The PDK used here is IHP SG13G2 with a modified .lib file: the timing, capacitance and power values were changed, while the .lef, .gds and wire RC files are unchanged. All results below are for the modified .lib, and differ from what the original PDK gives.

## config.mk

```make
export PLATFORM = ihp-sg13g2
export DESIGN_NAME = hc595_chain_tx
export DESIGN_NICKNAME = d
export VERILOG_FILES = /design/src/rtl/hc595_chain_tx.sv
export SDC_FILE = /design/constraint.sdc
export NUM_CORES = 1
export LEC_CHECK = 0
export BUFFER_PORTS_ARGS = -buffer_cell sg13g2_buf_2
export CAP_MARGIN = 40
export CORE_UTILIZATION = 39
export CTS_BUF_LIST = sg13g2_buf_8
export DETAILED_ROUTE_END_ITERATION = 10
export GPL_ROUTABILITY_DRIVEN = 0
export LIB_FILES = /design/modified/sg13g2_stdcell_typ_1p20V_25C.lib
export MAX_ROUTING_LAYER = Metal4
export SETUP_SLACK_MARGIN = 0.2
export SLEW_MARGIN = 20
export SYNTH_ARGS = -nofsm -noshare
export SYNTH_HDL_FRONTEND = slang
export SYNTH_SLANG_ARGS = --single-unit
```

## constraint.sdc

```tcl
create_clock -name sclk -period 3.9 [get_ports sclk]
set_input_delay 0.78 -clock sclk [delete_from_list [all_inputs] [get_ports sclk]]
set_output_delay 0.78 -clock sclk [all_outputs]
set_load 0.02 [all_outputs]
```

## src/rtl/hc595_chain_tx.sv

```systemverilog
// Serial driver for a daisy-chain of 74HC595s: one frame per handshake,
// shifted on ds/shcp at a programmable rate and committed with one stcp pulse.
module hc595_chain_tx #(
    parameter int N_REG     = 2,
    parameter int DIV       = 2,
    parameter bit LSB_FIRST = 1'b0
) (
    input  logic               sclk,
    input  logic               rst,
    input  logic [8*N_REG-1:0] din,
    input  logic               din_valid,
    output logic               din_ready,
    input  logic               enable,
    output logic               ds,
    output logic               shcp,
    output logic               stcp,
    output logic               oe,
    output logic               busy,
    output logic               done
);
    localparam int W  = 8 * N_REG;
    localparam int PW = (DIV > 1) ? $clog2(DIV) : 1;
    localparam int BW = $clog2(W);

    localparam logic [PW-1:0] PH_END  = PW'(DIV - 1);
    localparam logic [PW-1:0] PH_PRE  = PW'((DIV > 1) ? DIV - 2 : 0);
    localparam logic [BW-1:0] BIT_END = BW'(W - 1);

    typedef enum logic [2:0] {
        IDLE,
        SHIFT_LO,
        SHIFT_HI,
        LATCH_HI,
        LATCH_LO
    } state_t;

    state_t        state_q;
    logic [PW-1:0] ph_q;
    logic [BW-1:0] bit_q;
    logic [W-1:0]  sr_q;
    logic          ds_q;
    logic          shcp_q;
    logic          stcp_q;
    logic          oe_q;
    logic          busy_q;
    logic          done_q;
    logic          rdy_q;
    logic          latched_q;

    logic [W-1:0]  sr_nxt;
    logic          ph_end;

    function automatic logic head(input logic [W-1:0] v);
        return LSB_FIRST ? v[0] : v[W-1];
    endfunction

    assign sr_nxt = LSB_FIRST ? (sr_q >> 1) : (sr_q << 1);
    assign ph_end = (ph_q == PH_END);

    // The final stcp-low cycle doubles as the IDLE/done cycle, so a frame
    // waiting on din_valid is taken there and frames run with no gap.
    always_ff @(posedge sclk) begin
        if (rst) begin
            state_q   <= IDLE;
            ph_q      <= '0;
            bit_q     <= '0;
            sr_q      <= '0;
            ds_q      <= 1'b0;
            shcp_q    <= 1'b0;
            stcp_q    <= 1'b0;
            oe_q      <= 1'b1;
            busy_q    <= 1'b0;
            done_q    <= 1'b0;
            rdy_q     <= 1'b0;
            latched_q <= 1'b0;
        end else begin
            done_q <= 1'b0;
            oe_q   <= ~(enable & latched_q);
            ph_q   <= ph_end ? '0 : ph_q + 1'b1;
            unique case (state_q)
                IDLE: begin
                    ph_q   <= '0;
                    rdy_q  <= 1'b1;
                    busy_q <= 1'b0;
                    if (din_valid && rdy_q) begin
                        sr_q    <= din;
                        ds_q    <= head(din);
                        bit_q   <= '0;
                        state_q <= SHIFT_LO;
                        busy_q  <= 1'b1;
                        rdy_q   <= 1'b0;
                    end
                end
                SHIFT_LO: begin
                    if (ph_end) begin
                        state_q <= SHIFT_HI;
                        shcp_q  <= 1'b1;
                    end
                end
                SHIFT_HI: begin
                    if (ph_end) begin
                        shcp_q <= 1'b0;
                        if (bit_q == BIT_END) begin
                            state_q <= LATCH_HI;
                            stcp_q  <= 1'b1;
                        end else begin
                            bit_q   <= bit_q + 1'b1;
                            sr_q    <= sr_nxt;
                            ds_q    <= head(sr_nxt);
                            state_q <= SHIFT_LO;
                        end
                    end
                end
                LATCH_HI: begin
                    if (ph_end) begin
                        stcp_q <= 1'b0;
                        if (DIV == 1) begin
                            state_q   <= IDLE;
                            done_q    <= 1'b1;
                            latched_q <= 1'b1;
                            busy_q    <= 1'b0;
                            rdy_q     <= 1'b1;
                        end else begin
                            state_q <= LATCH_LO;
                        end
                    end
                end
                LATCH_LO: begin
                    if (ph_q == PH_PRE) begin
                        state_q   <= IDLE;
                        done_q    <= 1'b1;
                        latched_q <= 1'b1;
                        busy_q    <= 1'b0;
                        rdy_q     <= 1'b1;
                    end
                end
                default: state_q <= IDLE;
            endcase
        end
    end

    assign din_ready = rdy_q;
    assign ds        = ds_q;
    assign shcp      = shcp_q;
    assign stcp      = stcp_q;
    assign oe        = oe_q;
    assign busy      = busy_q;
    assign done      = done_q;

endmodule

```

## ihp-sg13g2_excerpts/config.mk

```make
# Excerpt of ihp-sg13g2/config.mk
# A value set with ?= is a default, which the design's own settings replace.
export DONT_USE_CELLS += \
sg13g2_lgcp_1 \
sg13g2_sighold \
sg13g2_slgcp_1 \
sg13g2_dfrbp_2
export CORE_MARGIN ?= 17.5
export PLACE_DENSITY ?= 0.65
export MIN_ROUTING_LAYER    ?= Metal2
export MAX_ROUTING_LAYER    ?= Metal5
```

## ihp-sg13g2_excerpts/tech.lef

```lef
# Excerpt of ihp-sg13g2/lef/sg13g2_tech.lef
LAYER Metal1
  TYPE ROUTING ;
  DIRECTION HORIZONTAL ;
  PITCH 0.42 ;
  WIDTH 0.16 ;
END Metal1
LAYER Metal2
  TYPE ROUTING ;
  DIRECTION VERTICAL ;
  PITCH 0.48 ;
  WIDTH 0.20 ;
END Metal2
LAYER Metal3
  TYPE ROUTING ;
  DIRECTION HORIZONTAL ;
  PITCH 0.42 ;
  WIDTH 0.20 ;
END Metal3
LAYER Metal4
  TYPE ROUTING ;
  DIRECTION VERTICAL ;
  PITCH 0.48 ;
  WIDTH 0.20 ;
END Metal4
LAYER Metal5
  TYPE ROUTING ;
  DIRECTION HORIZONTAL ;
  PITCH 0.42 ;
  WIDTH 0.20 ;
END Metal5
# Excerpt of ihp-sg13g2/lef/sg13g2_stdcell.lef
SITE CoreSite
  CLASS CORE ;
  SIZE 0.48 BY 3.78 ;
END CoreSite
```

## ihp-sg13g2_excerpts/setRC.tcl

```tcl
# Excerpt of ihp-sg13g2/setRC.tcl
# kohm/um and pF/um, for estimates until the routed wires are extracted.
set_layer_rc -layer Metal2 -resistance 2.53519E-03 -capacitance 1.69121E-04
set_layer_rc -layer Metal3 -resistance 1.54329E-03 -capacitance 1.82832E-04
set_layer_rc -layer Metal4 -resistance 6.31424E-04 -capacitance 1.66454E-04
set_layer_rc -layer Metal5 -resistance 6.84051E-04 -capacitance 8.57431E-05
set_wire_rc -signal -resistance 2.07259E-03 -capacitance 1.73072E-04
set_wire_rc -clock -resistance 2.48603E-03 -capacitance 1.44812E-04
```

## ihp-sg13g2_excerpts/modified/cells.lib

```liberty
/* modified .lib: these are not the original PDK's values */
/* An excerpt, not the whole library; the values are the modified ones that the flow read. It holds,
   for a selection of cell families, the type with the most instances after synthesis (run 1). It
   also covers part of the worst setup path after layout (run 1). Some of that path's arcs have
   their delay table, with only the index points near the path's slews and loads. Further tables are
   examples, with their first few index points only. Other cells, attributes and tables are omitted.
   */
/* /design/modified/sg13g2_stdcell_typ_1p20V_25C.lib (modified) */
library (sg13g2_stdcell_typ_1p20V_25C) {
  delay_model : table_lookup;
  capacitive_load_unit (1,pf);
  leakage_power_unit : "1pW";
  time_unit : "1ns";
  voltage_unit : "1V";
  nom_voltage : 1.2;
  power_lut_template (POWER_7x7ds1) {
    variable_1 : input_transition_time;
    variable_2 : total_output_net_capacitance;
  }
  lu_table_template (TIMING_DELAY_7x7ds1) {
    variable_1 : input_net_transition;
    variable_2 : total_output_net_capacitance;
  }
  power_lut_template (passive_POWER_7x1ds1) {
    variable_1 : input_transition_time;
  }
  cell (sg13g2_a21oi_1) {
    area : 9.072;
    cell_leakage_power : 196.9;
    pin (Y) {
      direction : "output";
      function : "!((A1*A2)+B1)";
      timing () {
        related_pin : "A1";
        timing_sense : negative_unate;
        timing_type : combinational;
        cell_rise (TIMING_DELAY_7x7ds1) {
          index_1 ("0.0186, 0.0966");
          index_2 ("0.001, 0.0234");
          values ( \
            "0.0581686, 0.221592", \
            "0.0900833, 0.261841" \
          );
        }
      }
      internal_power () {
        related_pin : "B1";
        rise_power (POWER_7x7ds1) {
          index_1 ("0.0186, 0.0966");
          index_2 ("0.001, 0.0234, 0.039");
          values ( \
            "0.00132287, 0.00158681, 0.00156246", \
            "0.0012878, 0.00144001, 0.00146834" \
          );
        }
      }
    }
    pin (A1) {
      direction : "input";
      capacitance : 0.00409893;
    }
    pin (A2) {
      direction : "input";
      capacitance : 0.00414731;
    }
    pin (B1) {
      direction : "input";
      capacitance : 0.00391447;
    }
  }
  cell (sg13g2_and4_1) {
    area : 14.5152;
    cell_leakage_power : 141.275;
    pin (X) {
      direction : "output";
      function : "(A*B*C*D)";
      timing () {
        related_pin : "A";
        timing_sense : positive_unate;
        timing_type : combinational;
        cell_rise (TIMING_DELAY_7x7ds1) {
          index_1 ("0.0186, 0.0966, 0.174");
          index_2 ("0.001, 0.0234");
          values ( \
            "0.12061, 0.208449", \
            "0.152492, 0.241058", \
            "0.178531, 0.268069" \
          );
        }
      }
    }
    pin (A) {
      direction : "input";
      capacitance : 0.00265414;
    }
    pin (B) {
      direction : "input";
      capacitance : 0.00279528;
    }
    pin (C) {
      direction : "input";
      capacitance : 0.00279013;
    }
    pin (D) {
      direction : "input";
      capacitance : 0.00279905;
    }
  }
  cell (sg13g2_buf_1) {
    area : 7.2576;
    cell_leakage_power : 144.515;
    pin (X) {
      direction : "output";
      function : "A";
      timing () {
        related_pin : "A";
        timing_sense : positive_unate;
        timing_type : combinational;
        cell_fall (TIMING_DELAY_7x7ds1) {
          index_1 ("0.174, 0.3294, 0.6408");
          index_2 ("0.0234, 0.039");
          values ( \
            "0.196157, 0.238226", \
            "0.233507, 0.275462", \
            "0.284726, 0.326724" \
          );
        }
      }
    }
    pin (A) {
      direction : "input";
      capacitance : 0.00244446;
    }
  }
  cell (sg13g2_dfrbpq_1) {
    area : 48.9888;
    cell_leakage_power : 484.99;
    pin (Q) {
      direction : "output";
      function : "IQ";
      timing () {
        related_pin : "CLK";
        timing_sense : non_unate;
        timing_type : rising_edge;
        cell_fall (TIMING_DELAY_7x7ds1) {
          index_1 ("0.0186, 0.0966, 0.174");
          index_2 ("0.0234, 0.039");
          values ( \
            "0.405689, 0.472838", \
            "0.478895, 0.54631", \
            "0.527888, 0.595229" \
          );
        }
      }
    }
    pin (CLK) {
      direction : "input";
      capacitance : 0.00279738;
      internal_power () {
        rise_power (passive_POWER_7x1ds1) {
          index_1 ("0.0186, 0.0966");
          values ( \
            "0.00740136, 0.00714254" \
          );
        }
      }
    }
    pin (D) {
      direction : "input";
      capacitance : 0.00143382;
    }
    pin (RESET_B) {
      direction : "input";
      capacitance : 0.00513753;
    }
    ff (IQ,IQN) {
      clear : "RESET_B'";
      clocked_on : "CLK";
      next_state : "D";
    }
  }
  cell (sg13g2_inv_1) {
    area : 5.4432;
    cell_leakage_power : 93.8748;
    pin (Y) {
      direction : "output";
      function : "!(A)";
      timing () {
        related_pin : "A";
        timing_sense : negative_unate;
        timing_type : combinational;
        cell_rise (TIMING_DELAY_7x7ds1) {
          index_1 ("0.0186, 0.0966");
          index_2 ("0.001, 0.0234, 0.039");
          values ( \
            "0.0287906, 0.118856, 0.179392", \
            "0.0557668, 0.178331, 0.241279" \
          );
        }
      }
    }
    pin (A) {
      direction : "input";
      capacitance : 0.00332624;
    }
  }
  cell (sg13g2_nand3_1) {
    area : 9.072;
    cell_leakage_power : 113.34;
    pin (Y) {
      direction : "output";
      function : "!(A*B*C)";
      timing () {
        related_pin : "A";
        timing_sense : negative_unate;
        timing_type : combinational;
        cell_rise (TIMING_DELAY_7x7ds1) {
          index_1 ("0.0186, 0.0966");
          index_2 ("0.001, 0.0234");
          values ( \
            "0.0320232, 0.111734", \
            "0.0616178, 0.16546" \
          );
        }
      }
    }
    pin (A) {
      direction : "input";
      capacitance : 0.00339813;
    }
    pin (B) {
      direction : "input";
      capacitance : 0.0035512;
    }
    pin (C) {
      direction : "input";
      capacitance : 0.00351542;
    }
  }
  cell (sg13g2_nor2b_2) {
    area : 12.7008;
    pin (Y) {
      direction : "output";
      function : "!(A+!B_N)";
      timing () {
        related_pin : "B_N";
        timing_sense : positive_unate;
        timing_type : combinational;
        cell_rise (TIMING_DELAY_7x7ds1) {
          index_1 ("0.0966, 0.174, 0.3294");
          index_2 ("0.001, 0.0468");
          values ( \
            "0.15972, 0.345414", \
            "0.194307, 0.381087", \
            "0.245088, 0.434058" \
          );
        }
      }
    }
    pin (A) {
      direction : "input";
      capacitance : 0.00788359;
    }
    pin (B_N) {
      direction : "input";
      capacitance : 0.00372585;
    }
  }
  cell (sg13g2_nor3_1) {
    area : 9.072;
    cell_leakage_power : 92.2316;
    pin (Y) {
      direction : "output";
      function : "!(A+B+C)";
      timing () {
        related_pin : "B";
        timing_sense : negative_unate;
        timing_type : combinational;
        cell_rise (TIMING_DELAY_7x7ds1) {
          index_1 ("0.0186, 0.0966, 0.174");
          index_2 ("0.001, 0.0234, 0.039");
          values ( \
            "0.0977205, 0.370126, 0.557493", \
            "0.132182, 0.409485, 0.597356", \
            "0.15402, 0.445432, 0.633414" \
          );
        }
      }
      internal_power () {
        related_pin : "C";
        rise_power (POWER_7x7ds1) {
          index_1 ("0.0186, 0.0966");
          index_2 ("0.001, 0.0234");
          values ( \
            "0.00253716, 0.00281625", \
            "0.00242186, 0.00263301" \
          );
        }
      }
    }
    pin (A) {
      direction : "input";
      capacitance : 0.00418526;
    }
    pin (B) {
      direction : "input";
      capacitance : 0.00420094;
    }
    pin (C) {
      direction : "input";
      capacitance : 0.00402928;
    }
  }
  cell (sg13g2_nor3_2) {
    area : 16.3296;
    pin (Y) {
      direction : "output";
      function : "!(A+B+C)";
      timing () {
        related_pin : "A";
        timing_sense : negative_unate;
        timing_type : combinational;
        cell_rise (TIMING_DELAY_7x7ds1) {
          index_1 ("0.0966, 0.174, 0.3294");
          index_2 ("0.001, 0.0468");
          values ( \
            "0.13, 0.413563", \
            "0.150392, 0.443343", \
            "0.17609, 0.49704" \
          );
        }
      }
    }
    pin (A) {
      direction : "input";
      capacitance : 0.00800597;
    }
    pin (B) {
      direction : "input";
      capacitance : 0.007995;
    }
    pin (C) {
      direction : "input";
      capacitance : 0.00774487;
    }
  }
  cell (sg13g2_o21ai_1) {
    area : 9.072;
    cell_leakage_power : 148.169;
    pin (Y) {
      direction : "output";
      function : "!((A1+A2)*B1)";
      timing () {
        related_pin : "A1";
        timing_sense : negative_unate;
        timing_type : combinational;
        cell_rise (TIMING_DELAY_7x7ds1) {
          index_1 ("0.0186, 0.0966");
          index_2 ("0.001, 0.0234");
          values ( \
            "0.0962518, 0.322023", \
            "0.137302, 0.368686" \
          );
        }
      }
    }
    pin (A1) {
      direction : "input";
      capacitance : 0.00404586;
    }
    pin (A2) {
      direction : "input";
      capacitance : 0.00400872;
    }
    pin (B1) {
      direction : "input";
      capacitance : 0.00385156;
    }
  }
  cell (sg13g2_or2_1) {
    area : 9.072;
    cell_leakage_power : 140.172;
    pin (X) {
      direction : "output";
      function : "(A+B)";
      timing () {
        related_pin : "A";
        timing_sense : positive_unate;
        timing_type : combinational;
        cell_rise (TIMING_DELAY_7x7ds1) {
          index_1 ("0.0186, 0.0966, 0.174");
          index_2 ("0.001, 0.0234");
          values ( \
            "0.082859, 0.179841", \
            "0.13749, 0.235241", \
            "0.172721, 0.27175" \
          );
        }
      }
    }
    pin (A) {
      direction : "input";
      capacitance : 0.00241938;
    }
    pin (B) {
      direction : "input";
      capacitance : 0.00225118;
    }
  }
  cell (sg13g2_tiehi) {
    area : 7.2576;
    cell_leakage_power : 76.0666;
    pin (L_HI) {
      direction : "output";
      function : "1";
    }
  }
}
```

The following results are with the modified .lib, not the original.
Word-level counts from Yosys, hierarchy flattened
Cells that the tools add are included.

Add/sub/neg operators: 2. Eq/ne operators: 12. Multiplexer cells: 32. Bitwise gates (word level): 4. Reduce and logical (&&, ||, !) cells: 14.

Operator list (number): $mux 15 (3); $pmux 15 s2 (1); $mux 3 (5); $pmux 3 s5 (1); $ne 2x2->1 const B (7); $mux 1 (12); $mux 4 (3); $pmux 1 s2 (5); $pmux 4 s2 (1); $reduce_and 4->1 (2); $reduce_bool 2->1 (4); $eq 3x2->1 const B (2); $reduce_and 5->1 (1); $add 4x1->4 const B (1); $eq 4x4->1 const B (1); $reduce_and 2->1 (2); $eq 3x1->1 const B (1); $eq 3x3->1 const B (1); $logic_not 3->1 (1); $not 1->1 (3); $reduce_and 3->1 (1); $reduce_or 3->1 (1); $mux 2 (1); $reduce_or 2->1 (1); other kinds (3) (3).

Register bits after elaboration: 31. Input port bits: 20. Output and inout port bits: 7. Word-level logic and storage cells: 76.

Longest topological paths before layout
Gate-level depths: netlist (run 1).

Depth in word-level cells: 4. Depth in mapped cells: 7. Gate-level depth less buffers: 4.

Worst setup path after synthesis (run 1)
Ideal clock, no wire load.

Kind: input to register. Start: input din_valid. End: register ds_q (netlist: ds). Setup time: 0.278 ns. Data arrival time: 1.566 ns. Data required time: 3.622 ns. Path slack: 2.056 ns. Stages: 5. Path buffers: 1. Path through: nand2_1 nor2b_2 buf_8 nor3_1 nor3_1.

Longest elaborated chain between the ends: 3.

RTL lines: start: declaration (line 11) `input logic din_valid,`; $logic_and 1x1->1 (line 85) `if (din_valid && rdy_q) begin`; $ne 2x2->1 (no source line); $reduce_and 4->1 (no source line); end signal: assignment (line 87) `ds_q <= head(din);`; end signal: assignment (line 109) `ds_q <= head(sr_nxt);`; end: declaration (line 41) `logic ds_q;`.

No other way between the ends. A chain may end at the register's enable or synchronous reset.

Final worst setup path (run 1)
Start: register state_q[0]. End: register sr_q[2].

Longest elaborated chain between the ends: 3. Elaborated cells between the ends (all ways): 8. Classes of those cells: 4 x eq/ne; 1 x mux; 3 x reduce/logical.

RTL lines: start: declaration (line 37) `state_t state_q;`; start signal: assignment (line 64) `state_q <= IDLE;`; start signal: assignment (line 89) `state_q <= SHIFT_LO;`; start signal: assignment (line 96) `state_q <= SHIFT_HI;`; $eq 3x2->1 or $logic_not 3->1 (tied branches) (line 80) `unique case (state_q)`; $ne 2x2->1 (no source line) or $reduce_bool 2->1 (tied branches); $reduce_and 4->1 (no source line); end signal: assignment (line 86) `sr_q <= din;`; end signal: assignment (line 108) `sr_q <= sr_nxt;`; end: declaration (line 40) `logic [W-1:0] sr_q;`.

Several ways; a longest one is shown, not always the timed one.

Cells and area after synthesis (run 1), for the excerpt's cell types
Instances and area: nor3_1 (number 39, area of all instances 353.8 µm²); dfrbpq_1 (number 31, area of all instances 1518.7 µm²); a21oi_1 (number 24, area of all instances 217.7 µm²); inv_1 (number 20, area of all instances 108.9 µm²); buf_1 (number 9, area of all instances 65.3 µm²); nand3_1 (number 6, area of all instances 54.4 µm²); o21ai_1 (number 5, area of all instances 45.4 µm²); and4_1 (number 2, area of all instances 29.0 µm²); nor2b_2 (number 2, area of all instances 25.4 µm²); nor3_2 (number 1, area of all instances 16.3 µm²); or2_1 (number 1, area of all instances 9.1 µm²); tiehi (number 1, area of all instances 7.3 µm²); other types (13) (number 51, area of all instances 609.5 µm²); total (number 192, area of all instances 3060.8 µm²).

Slew, load and delay along the final worst setup path (run 1)
Loads are pin plus wire capacitance. Wire resistance can move a delay away from a plain table lookup.

Kind: register to register. Clock arrival at the launching flip-flop: 0.2105 ns.

Arcs: dfrbpq_1 (timing arc CLK to Q, edge in and out rise to fall, input wire delay 0.0000 ns, input slew 0.0303 ns, fanout 6, load 0.0292 pF, arc delay 0.4414 ns, arrival at the output 0.6518 ns); buf_1 (timing arc A to X, edge in and out fall to fall, input wire delay 0.0002 ns, input slew 0.1841 ns, fanout 6, load 0.0311 pF, arc delay 0.2192 ns, arrival at the output 0.8712 ns); nor3_2 (timing arc A to Y, edge in and out fall to rise, input wire delay 0.0003 ns, input slew 0.1239 ns, fanout 3, load 0.0139 pF, arc delay 0.2181 ns, arrival at the output 1.0896 ns); nor2b_2 (timing arc B_N to Y, edge in and out rise to rise, input wire delay 0.0001 ns, input slew 0.1811 ns, fanout 4, load 0.0206 pF, arc delay 0.2766 ns, arrival at the output 1.3663 ns); buf_1 (timing arc A to X, edge in and out rise to rise, input wire delay 0.0002 ns, input slew 0.1581 ns, fanout 8, load 0.0414 pF, arc delay 0.2596 ns, arrival at the output 1.6262 ns); buf_1 (timing arc A to X, edge in and out rise to rise, input wire delay 0.0005 ns, input slew 0.2088 ns, fanout 8, load 0.0449 pF, arc delay 0.2853 ns, arrival at the output 1.9120 ns); nor3_1 (timing arc B to Y, edge in and out rise to fall, input wire delay 0.0000 ns, input slew 0.2260 ns, fanout 1, load 0.0047 pF, arc delay 0.1296 ns, arrival at the output 2.0417 ns); nor3_1 (timing arc B to Y, edge in and out fall to rise, input wire delay 0.0000 ns, input slew 0.0865 ns, fanout 1, load 0.0050 pF, arc delay 0.1770 ns, arrival at the output 2.2187 ns).

Data arrival time: 2.2188 ns. Data required time: 3.8077 ns. Path slack: 1.5890 ns.

The following results are with the modified .lib, not the original.
==> results of run 1 <==
-- cell type report --
| class | count | area (um2) |
|---|---|---|
| fill | 479 | 4020 |
| sequential | 31 | 1520 |
| multi-input combinational | 121 | 1200 |
| timing repair buffer | 47 | 388 |
| tie | 31 | 225 |
| clock buffer | 9 | 212 |
| inverter | 20 | 109 |
| clock inverter | 1 | 5.44 |
-- flip-flops by register name, summed over array words and instances (netlist names) --
register   cells
stcp           1
latched_q      1
sr_q          15
state_q        3
din_ready      1
done           1
bit_q          4
ph_end         1
shcp           1
ds             1
busy           1
oe             1
-- where the power goes --
part | switching, mW | total [mW] | internal, mW
combinational | 0.0379 | 0.0531 | 0.0151
clock | 0.0927 | 0.188 | 0.0947
sequential | 0.00733 | 0.308 | 0.301
total | 0.138 | 0.549 | 0.411
-- cells in the mapped netlist (all sizes together) --
cell type,n
nor3,40
dfrbpq,31
a21oi,24
inv,20
buf,19
a221oi,15
nor2,8
nand3,6
nand2,5
o21ai,5
nor2b,4
a22oi,3
nand2b,3
and4,2
nand4,2
and2,1
nand3b,1
nor4,1
or2,1
tiehi,1
-- worst max-delay path: stages, from the launching register on --
cell and delay, ns:
dfrbpq_1 0.44, buf_1 0.22, nor3_2 0.22, nor2b_2 0.28, buf_1 0.26, buf_1 0.29, nor3_1 0.13, nor3_1 0.18
-- routing by layer --
metal / wire length, um / track usage, % / up-vias / share of wire (%)
Metal1: - / - / 813 / -
Metal3: 2450 / 8.14 / 8 / 46
Metal4: 46 / 0 / 0 / 0.85
Metal2: 2880 / 12.6 / 666 / 54
Metal5: 0 / - / - / 0
-- worst paths after layout --
path                          endpoint  slack [ns]  depth (start not counted)
setup / recovery  sr_q[2]$_SDFFE_PP0P_        1.59                          7
hold / removal           oe$_SDFF_PP1_        0.52                          1
hold reg to reg          oe$_SDFF_PP1_        0.52                          1
setup reg to reg  sr_q[2]$_SDFFE_PP0P_        1.59                          7
-- stage by stage --
stage | hold slack (ns) | worst slack, ns | cells | area [um2]
3_5_place_dp | 0.503 | 1.60 | 250 | 3440
6_report | 0.517 | 1.59 | 260 | 3650
3_3_place_gp | 0.497 | 1.61 | 250 | 3440
2_1_floorplan | 0.480 | 2.06 | 222 | 3280
4_1_cts | 0.525 | 1.59 | 260 | 3650
5_1_grt | 0.544 | 1.42 | 260 | 3650
-- cells by family after synthesis --
group	count (synthesis)
AO/OA/AOI/OAI	47
buffers and inverters	39
flip-flops	31
other	1
AND/OR/NAND/NOR	74
==> impl_metrics.env, run 1 <==
export IMPL_antenna_cells=0
export IMPL_criticalPathCategory="flip-flop to flip-flop"
export IMPL_synthDistinctLibCells=25
export IMPL_skew_ns=0.00394
export IMPL_synthMuxAreaShare_pct=0
export IMPL_clk_pin_slew_ns=0.03
export IMPL_cts_resized=0
export IMPL_clockBufferDepth=2
export IMPL_via_per_inst=5.72
export IMPL_cellLeakagePower_nw=340
export IMPL_worst_pin_slew_ns=0.441
export IMPL_rows=23
export IMPL_taps=0
export IMPL_synth_seq_area_share_pct=49.6
export IMPL_grtUsageTotal_pct=7.03
export IMPL_firstDrtPassIters=4
export IMPL_slew_viol_final=0
export IMPL_syn2layout_area_growth_pct=19.4
export IMPL_drt_iter0_drc=69
export IMPL_overflow=0
export IMPL_critPathMaxFanout=8
export IMPL_die_x_um=124
export IMPL_antenna_found_initial=0
export IMPL_hold_path_class="flip-flop to flip-flop"
export IMPL_required_ns=3.81
export IMPL_grt_pass1_wl_um=8560
export IMPL_drive_gt1_share_pct=14.6
export IMPL_final_common_cell="nor3_1"
export IMPL_ant_nets=0
export IMPL_start_util_pct=39.9
export IMPL_dieArea_um2=15300
export IMPL_max_clock_freq_mhz=433
export IMPL_setup_violations=0
export IMPL_h_tree_depth=3
export IMPL_finalPower_mw=0.549
export IMPL_hold_path_startpoint="latched_q$_SDFFE_PP0P_"
export IMPL_final_core_util_pct=47.6
export IMPL_hold_buffers=0
export IMPL_dp_hpwl_um=4090
export IMPL_drc=0
export IMPL_min_period_ns=2.31
export IMPL_synth_top_area_share_pct=49.6
export IMPL_crit_arrival_ns=2.22
export IMPL_synth_xor_area_share_pct=0
export IMPL_cts_tree="done"
export IMPL_hold_viol=0
export IMPL_crit_path_end_kind="flip-flop"
export IMPL_root_buffer="buf_8"
export IMPL_synth_area_top_cells="dfrbpq_1 50%, nor3_1 12%, a221oi_1 7.1%"
export IMPL_timing_setup_tns_ns=0
export IMPL_rsz0062_at_grt="no"
export IMPL_core_um2=7680
export IMPL_regToRegStartpoint="state_q[0]$_SDFFE_PP0P_"
export IMPL_maxCapViolations=0
export IMPL_critPathLaunchType="flip-flop"
export IMPL_cts_setup_buffers=0
export IMPL_ios=27
export IMPL_synth_comb_area_leader="simple AND/OR/NAND/NOR gates"
export IMPL_clock_latency_ns=0.21
export IMPL_ys_warn_count=1
export IMPL_ys_seq_elements=31
export IMPL_cts_sinks=31
export IMPL_synthSimpleGateAreaFrac_pct=22.3
export IMPL_drt_wirelength_per_cell_um=20.7
export IMPL_syn_avg_cell_area_um2=15.9
export IMPL_status="completed"
export IMPL_grt_max_degree=9
export IMPL_drv_fanout=0
export IMPL_fin_nets=281
export IMPL_numCtsBuffers=9
export IMPL_period_share_pct=59.3
export IMPL_worst_ir_drop_vdd_mv=1.36
export IMPL_wirelength_um=5380
export IMPL_synthCells=192
export IMPL_synth_area_leader_cell="dfrbpq_1"
export IMPL_grt_pass1_vias=1459
export IMPL_portBuffers=26
export IMPL_powerDensity_nw_per_um2=150
export IMPL_startpoint="state_q[0]$_SDFFE_PP0P_"
export IMPL_synth_compound_area_share_pct=16.8
export IMPL_vias=1487
export IMPL_syn_area_um2=3060
export IMPL_final_cell_mix="39 x nor3_1, 31 x dfrbpq_1, 31 x tiehi, 26 x buf_2, 24 x a21oi_1"
export IMPL_die_h_um=124
export IMPL_timing_slew_headroom_pct=82.4
(Power assumes the default switching activity.)
==> inputs of run 2 (changes only) <==
--- a/config.mk
+++ b/config.mk
@@ -5,6 +5,7 @@
 export SDC_FILE = /design/constraint.sdc
 export NUM_CORES = 1
 export LEC_CHECK = 0
+export ABC_AREA = 1
 export BUFFER_PORTS_ARGS = -buffer_cell sg13g2_buf_2
 export CAP_MARGIN = 40
 export CORE_UTILIZATION = 39
==> constraint.sdc (replaced) <==
create_clock -name sclk -period 2.3 [get_ports sclk]
set_input_delay 0.46 -clock sclk [delete_from_list [all_inputs] [get_ports sclk]]
set_output_delay 0.46 -clock sclk [all_outputs]
set_load 0.02 [all_outputs]
The following results are with the modified .lib, not the original.
==> impl_metrics.env, run 2 <==
export IMPL_status="completed"
export IMPL_timing_setup_tns_ns=0
export IMPL_cp_slowest_cell="dfrbpq_1"
export IMPL_synth_top_area_share_pct=46.7
export IMPL_crit_arrival_ns=1.90
export IMPL_portBuffers=26
export IMPL_rsz0062_at_grt="no"
export IMPL_worst_ir_drop_vdd_mv=2.63
export IMPL_pwr_share_comb_pct=13.3
export IMPL_cts_tree="done"
export IMPL_firstDrtPassIters=4
export IMPL_finalPower_mw=0.973
export IMPL_wirelength_um=5000
export IMPL_ys_flop_type="dfrbpq_1"
export IMPL_critPathMostFrequentCell="nor2_2"
export IMPL_syn_area_um2=3260
export IMPL_regToRegStartpoint="state_q[0]$_SDFFE_PP0P_"
export IMPL_drt_wirelength_per_cell_um=16.5
export IMPL_hold_buffers=0
export IMPL_synthCells=228
export IMPL_clockBufferDepth=2
export IMPL_clk_pin_slew_ns=0.03
export IMPL_hold_viol=0
export IMPL_rr_endpoint="sr_q[6]$_SDFFE_PP0P_"
export IMPL_synth_area_top_cells="dfrbpq_1 47%, nand2_2 9.7%, nor2_2 9.0%"
export IMPL_pre_cts_slack_ns=0.192
export IMPL_rrSetupSlack_ns=0.37
export IMPL_crit_path_end_kind="flip-flop"
export IMPL_p_int_mw=0.706
export IMPL_core_um2=7890
export IMPL_cellLeakagePower_nw=335
export IMPL_overflow=0
export IMPL_criticalPathCategory="flip-flop to flip-flop"
export IMPL_dp_cells=289
export IMPL_die_x_um=126
export IMPL_skew_ns=0.00307
export IMPL_fin_ws_ns=0.369
export IMPL_rows=23
export IMPL_final_cell_mix="38 x nand2_1, 31 x inv_1, 31 x tiehi, 30 x dfrbpq_1"
export IMPL_drt_iter0_drc=87
export IMPL_reg_top3="sr_q: 15 flops, bit_q: 4 flops, state_q: 3 flops"
export IMPL_slew_viol_final=0
export IMPL_min_to="din_ready$_SDFFE_PP0P_"
export IMPL_period_share_pct=84.0
export IMPL_drive_gt1_share_pct=33.0
export IMPL_path_buf_inv=2
export IMPL_syn2layout_area_growth_pct=21.5
export IMPL_timing_slew_headroom_pct=87.6
export IMPL_dp_hpwl_um=3820
export IMPL_grt_pass1_vias=1435
export IMPL_die_h_um=126
export IMPL_clock_latency_ns=0.21
export IMPL_maxCapViolations=0
export IMPL_powerDensity_nw_per_um2=246
export IMPL_dieArea_um2=16000
export IMPL_via_per_inst=4.58
export IMPL_hold_path_startpoint="rst"
export IMPL_drc=0
export IMPL_vias=1388
export IMPL_synthTopCellsByCount="38 x nand2_1, 31 x dfrbpq_1, 30 x inv_1, 29 x nand2_2, 27 x nor2_2"
export IMPL_cp_slowest_stage_delay_ns=0.45
export IMPL_critPathMaxFanout=7
export IMPL_reg2reg_depth=7
export IMPL_drv_fanout=0
export IMPL_worstPathCellList="nor2_2, nand2_2, buf_1, buf_1, o21ai_1, nor2_2, nor2_2"
export IMPL_final_common_cell="nand2_1"
export IMPL_syn_avg_cell_area_um2=14.3
export IMPL_fin_nets=324
export IMPL_h_tree_depth=3
export IMPL_ios=27
export IMPL_largest_register_ffs=15
export IMPL_antenna_found_initial=0
export IMPL_root_buffer="buf_8"
export IMPL_min_period_ns=1.93
export IMPL_required_ns=2.27
export IMPL_ys_warn_count=1
export IMPL_final_core_util_pct=50.1
export IMPL_p_switching_mw=0.267
export IMPL_start_util_pct=41.3
export IMPL_seqPwrFrac_pct=53.6
export IMPL_synth_area_leader_cell="dfrbpq_1"
export IMPL_taps=0
export IMPL_worst_pin_slew_ns=0.311
export IMPL_antenna_cells=0
export IMPL_switching_share_pct=27.4
export IMPL_synth_seq_area_share_pct=46.7
export IMPL_grt_pass1_wl_um=8060
export IMPL_cts_sinks=31
export IMPL_clkPwrFrac_pct=33.0
export IMPL_min_path_cells=2
export IMPL_max_clock_freq_mhz=518
export IMPL_grt_max_degree=9
export IMPL_ant_nets=0
export IMPL_timing_critical_path_max_delay_family="simple AND/OR/NAND/NOR gates"
export IMPL_hold_path_class="input pin to flip-flop"
export IMPL_setup_violations=0
export IMPL_numCtsBuffers=9
export IMPL_top_register="sr_q"
export IMPL_critPathLaunchType="flip-flop"
export IMPL_fin_cells=303
export IMPL_grtUsageTotal_pct=6.47
export IMPL_ys_seq_elements=31
export IMPL_synth_most_common_cell="nand2_1"
export IMPL_synthDistinctLibCells=22
## run 2: cell types whose count changed after synthesis, sizes merged, moves of 11 or more
cell,delta
a221oi,-15
nor2,+34
inv,+11
nor3,-37
a21oi,-12
nand2,+62
## run 2: power groups by stage
| stage | clock [mW] | sequential (mW) | combinational, mW |
|---|---|---|---|
| detailed placement | 0 | 0.527 | 0.129 |
| CTS | 0.334 | 0.522 | 0.130 |
| global placement | 0 | 0.526 | 0.129 |
| floorplan | 0 | 0.529 | 0.101 |
| finish | 0.322 | 0.522 | 0.130 |
| global route | 0.359 | 0.524 | 0.147 |
## run 2: metal layers
| metal | GRT usage, % | vias to the layer above | wire length [um] |
|---|---|---|---|
| Metal5 | - | - | 0 |
| Metal4 | 0 | 0 | 21 |
| Metal3 | 7.30 | 6 | 2100 |
| Metal2 | 11.9 | 536 | 2880 |
| Metal1 | - | 846 | - |
## run 2: layout make-up
type	count	area, um2
flip-flops and latches	31	1520
clock buffers	9	212
inverters	31	171
tie cells	31	225
repair buffers	44	386
multi-input cells	156	1440
clock inverters	1	5.44
fillers	499	3930
## run 2: logic make-up after synthesis
group	Yosys count	synth area share, %
AOI/OAI and AO/OA	28	8.08
buffers and inverters	40	9.03
DFF	31	46.7
other	1	0.223
and+or+nand+nor	128	36.0
## run 2: what timing repair did
action                     4_1_cts  5_1_grt
setup buffers                    0        4
pin swaps                        0        2
gates resized for setup          2        3
setup endpoints to repair        6       16
## run 2: through the flow
step	hold slack, ns	area (um2)
after floorplan	0.491	3470
after global placement	0.518	3690
after detailed placement	0.535	3690
after CTS	0.481	3910
after global routing	0.484	3960
final	0.487	3960
## run 2: how the worst max path moves through the flow
stage | startpoint | to | slack, ns | cells after the start
after floorplan | din_ready$_SDFFE_PP0P_ | sr_q[7]$_SDFFE_PP0P_ | 0.62 | 9
after global placement | bit_q[0]$_SDFFE_PP0P_ | sr_q[9]$_SDFFE_PP0P_ | 0.27 | 8
after detailed placement | state_q[2]$_SDFFE_PP0P_ | sr_q[9]$_SDFFE_PP0P_ | 0.19 | 9
after CTS | state_q[0]$_SDFFE_PP0P_ | sr_q[9]$_SDFFE_PP0P_ | 0.24 | 8
after global routing | state_q[0]$_SDFFE_PP0P_ | sr_q[6]$_SDFFE_PP0P_ | 0.21 | 7
final | state_q[0]$_SDFFE_PP0P_ | sr_q[6]$_SDFFE_PP0P_ | 0.37 | 7
==> inputs of run 3 (changes only) <==
==> constraint.sdc (replaced) <==
create_clock -name sclk -period 1.6 [get_ports sclk]
set_input_delay 0.32 -clock sclk [delete_from_list [all_inputs] [get_ports sclk]]
set_output_delay 0.32 -clock sclk [all_outputs]
set_load 0.02 [all_outputs]
The following results are with the modified .lib, not the original.
==> impl_metrics.env, run 3 (same netlist as run 2, synthesis figures left out) <==
export IMPL_status="completed"
export IMPL_skew_ns=0.00505
export IMPL_drc=0
export IMPL_critPathMostFrequentCell="buf_1"
export IMPL_h_tree_depth=3
export IMPL_cp_slowest_stage_delay_ns=0.37
export IMPL_drive_gt1_share_pct=40.4
export IMPL_syn2layout_area_growth_pct=34.6
export IMPL_critPathMaxFanout=5
export IMPL_largest_register_ffs=15
export IMPL_die_x_um=126
export IMPL_criticalPathCategory="flip-flop to flip-flop"
export IMPL_portBuffers=26
export IMPL_grt_max_degree=9
export IMPL_timing_slew_headroom_pct=86.6
export IMPL_min_period_ns=1.59
export IMPL_powerDensity_nw_per_um2=332
export IMPL_cp_slowest_cell="dfrbpq_2"
export IMPL_rsz0062_at_grt="yes"
export IMPL_taps=0
export IMPL_placed_cell_area_um2=3880
export IMPL_top_register="sr_q"
export IMPL_clock_latency_ns=0.21
export IMPL_holdWs_ns=0.331
export IMPL_hold_path_class="input pin to flip-flop"
export IMPL_critPathLaunchType="flip-flop"
export IMPL_ios=27
export IMPL_maxCapViolations=0
export IMPL_final_area_um2=4380
export IMPL_max_clock_freq_mhz=628
export IMPL_worst_pin_slew_ns=0.336
export IMPL_slew_viol_final=0
export IMPL_overflow=0
export IMPL_drv_fanout=0
export IMPL_final_cell_mix="36 x nand2_2, 34 x buf_1, 33 x buf_2"
export IMPL_firstDrtPassIters=4
export IMPL_reg_top3="sr_q: 15 flops, bit_q: 4 flops, state_q: 3 flops"
export IMPL_clockBufferDepth=2
export IMPL_period_share_pct=99.4
export IMPL_clk_pin_slew_ns=0.03
export IMPL_crit_arrival_ns=1.58
export IMPL_numCtsBuffers=9
export IMPL_antenna_cells=0
export IMPL_worstPathCellList="nor2_2, nand3_1, nand2_2, nand2_2, buf_1, buf_1, buf_1, a21oi_2, nor2_1"
export IMPL_drt_wirelength_per_cell_um=15.9
export IMPL_antenna_found_initial=0
export IMPL_ant_nets=0
export IMPL_start_util_pct=41.3
export IMPL_final_common_cell="nand2_2"
export IMPL_worst_ir_drop_vdd_mv=4.12
export IMPL_via_per_inst=4.63
export IMPL_fin_nets=355
export IMPL_root_buffer="buf_8"
export IMPL_crit_path_end_kind="flip-flop"
export IMPL_drt_iter0_drc=67
export IMPL_cts_sinks=31
export IMPL_grtUsageTotal_pct=6.99
export IMPL_setup_violations=0
export IMPL_vias=1568
export IMPL_hold_buffers=0
export IMPL_dieArea_um2=16000
export IMPL_grt_pass1_vias=1697
export IMPL_die_h_um=126
export IMPL_wirelength_um=5380
export IMPL_final_core_util_pct=55.5
export IMPL_timing_setup_tns_ns=0
export IMPL_core_um2=7890
export IMPL_rows=23
export IMPL_cts_tree="done"
export IMPL_cellLeakagePower_nw=312
export IMPL_required_ns=1.59
export IMPL_hold_viol=0
export IMPL_dp_hpwl_um=4050
export IMPL_grt_pass1_wl_um=8900
-- run 3: power breakdown --
group | total (mW) | internal, mW | switching (mW)
combinational | 0.223 | 0.0629 | 0.160
clock | 0.482 | 0.237 | 0.245
sequential | 0.750 | 0.740 | 0.0104
total | 1.46 | 1.04 | 0.416
-- run 3: area by class of cell --
class                           count  area, um2
Tie cell                           31        225
Multi-Input combinational cell    156       1510
Timing Repair Buffer               75        689
Clock buffer                        9        212
Fill cell                         461       3510
Sequential cell                    31       1530
Clock inverter                      6       32.7
Inverter                           31        183
-- run 3: worst max-delay path: cells and delay by family, from the launching register on --
family | cells | cell delay (ns)
compound gates | 1 | 0.07
buf+inv | 3 | 0.31
flops | 1 | 0.37
simple gates | 5 | 0.62
-- run 3: metal layers --
layer,global-route usage (%),part of all wire (%),routed length [um],vias to the layer above
Metal5,-,0,0,-
Metal4,0,1.4,73,0
Metal3,8.09,42,2290,12
Metal2,12.5,56,3020,643
Metal1,-,-,-,913
-- run 3: repair_timing --
item                                    4_1_cts  5_1_grt
endpoints found under the setup margin       28       27
resized for setup                            19       13
pin swaps                                    11        9
setup buffers                                12        6
-- run 3: worst paths after layout --
| check | startpoint | end | slack, ns | cells after the start |
|---|---|---|---|---|
| worst max-delay path | state_q[0]$_SDFFE_PP0P_ | bit_q[2]$_SDFFE_PP0P_ | 0.009 | 9 |
| worst min register to register | latched_q$_SDFFE_PP0P_ | oe$_SDFF_PP1_ | 0.54 | 1 |
| worst max register to register | state_q[0]$_SDFFE_PP0P_ | bit_q[2]$_SDFFE_PP0P_ | 0.009 | 9 |
| worst min-delay path | enable | oe$_SDFF_PP1_ | 0.33 | 2 |
-- run 3: stage by stage --
step / power (mW) / worst slack (ns) / cells
5_1_grt: 1.54 / -0.139 / 339
4_1_cts: 1.46 / 0.0122 / 333
6_report: 1.46 / 0.00889 / 339
2_1_floorplan: 0.908 / 0.00159 / 258
3_3_place_gp: 0.953 / -0.0417 / 306
3_5_place_dp: 0.954 / -0.0528 / 306
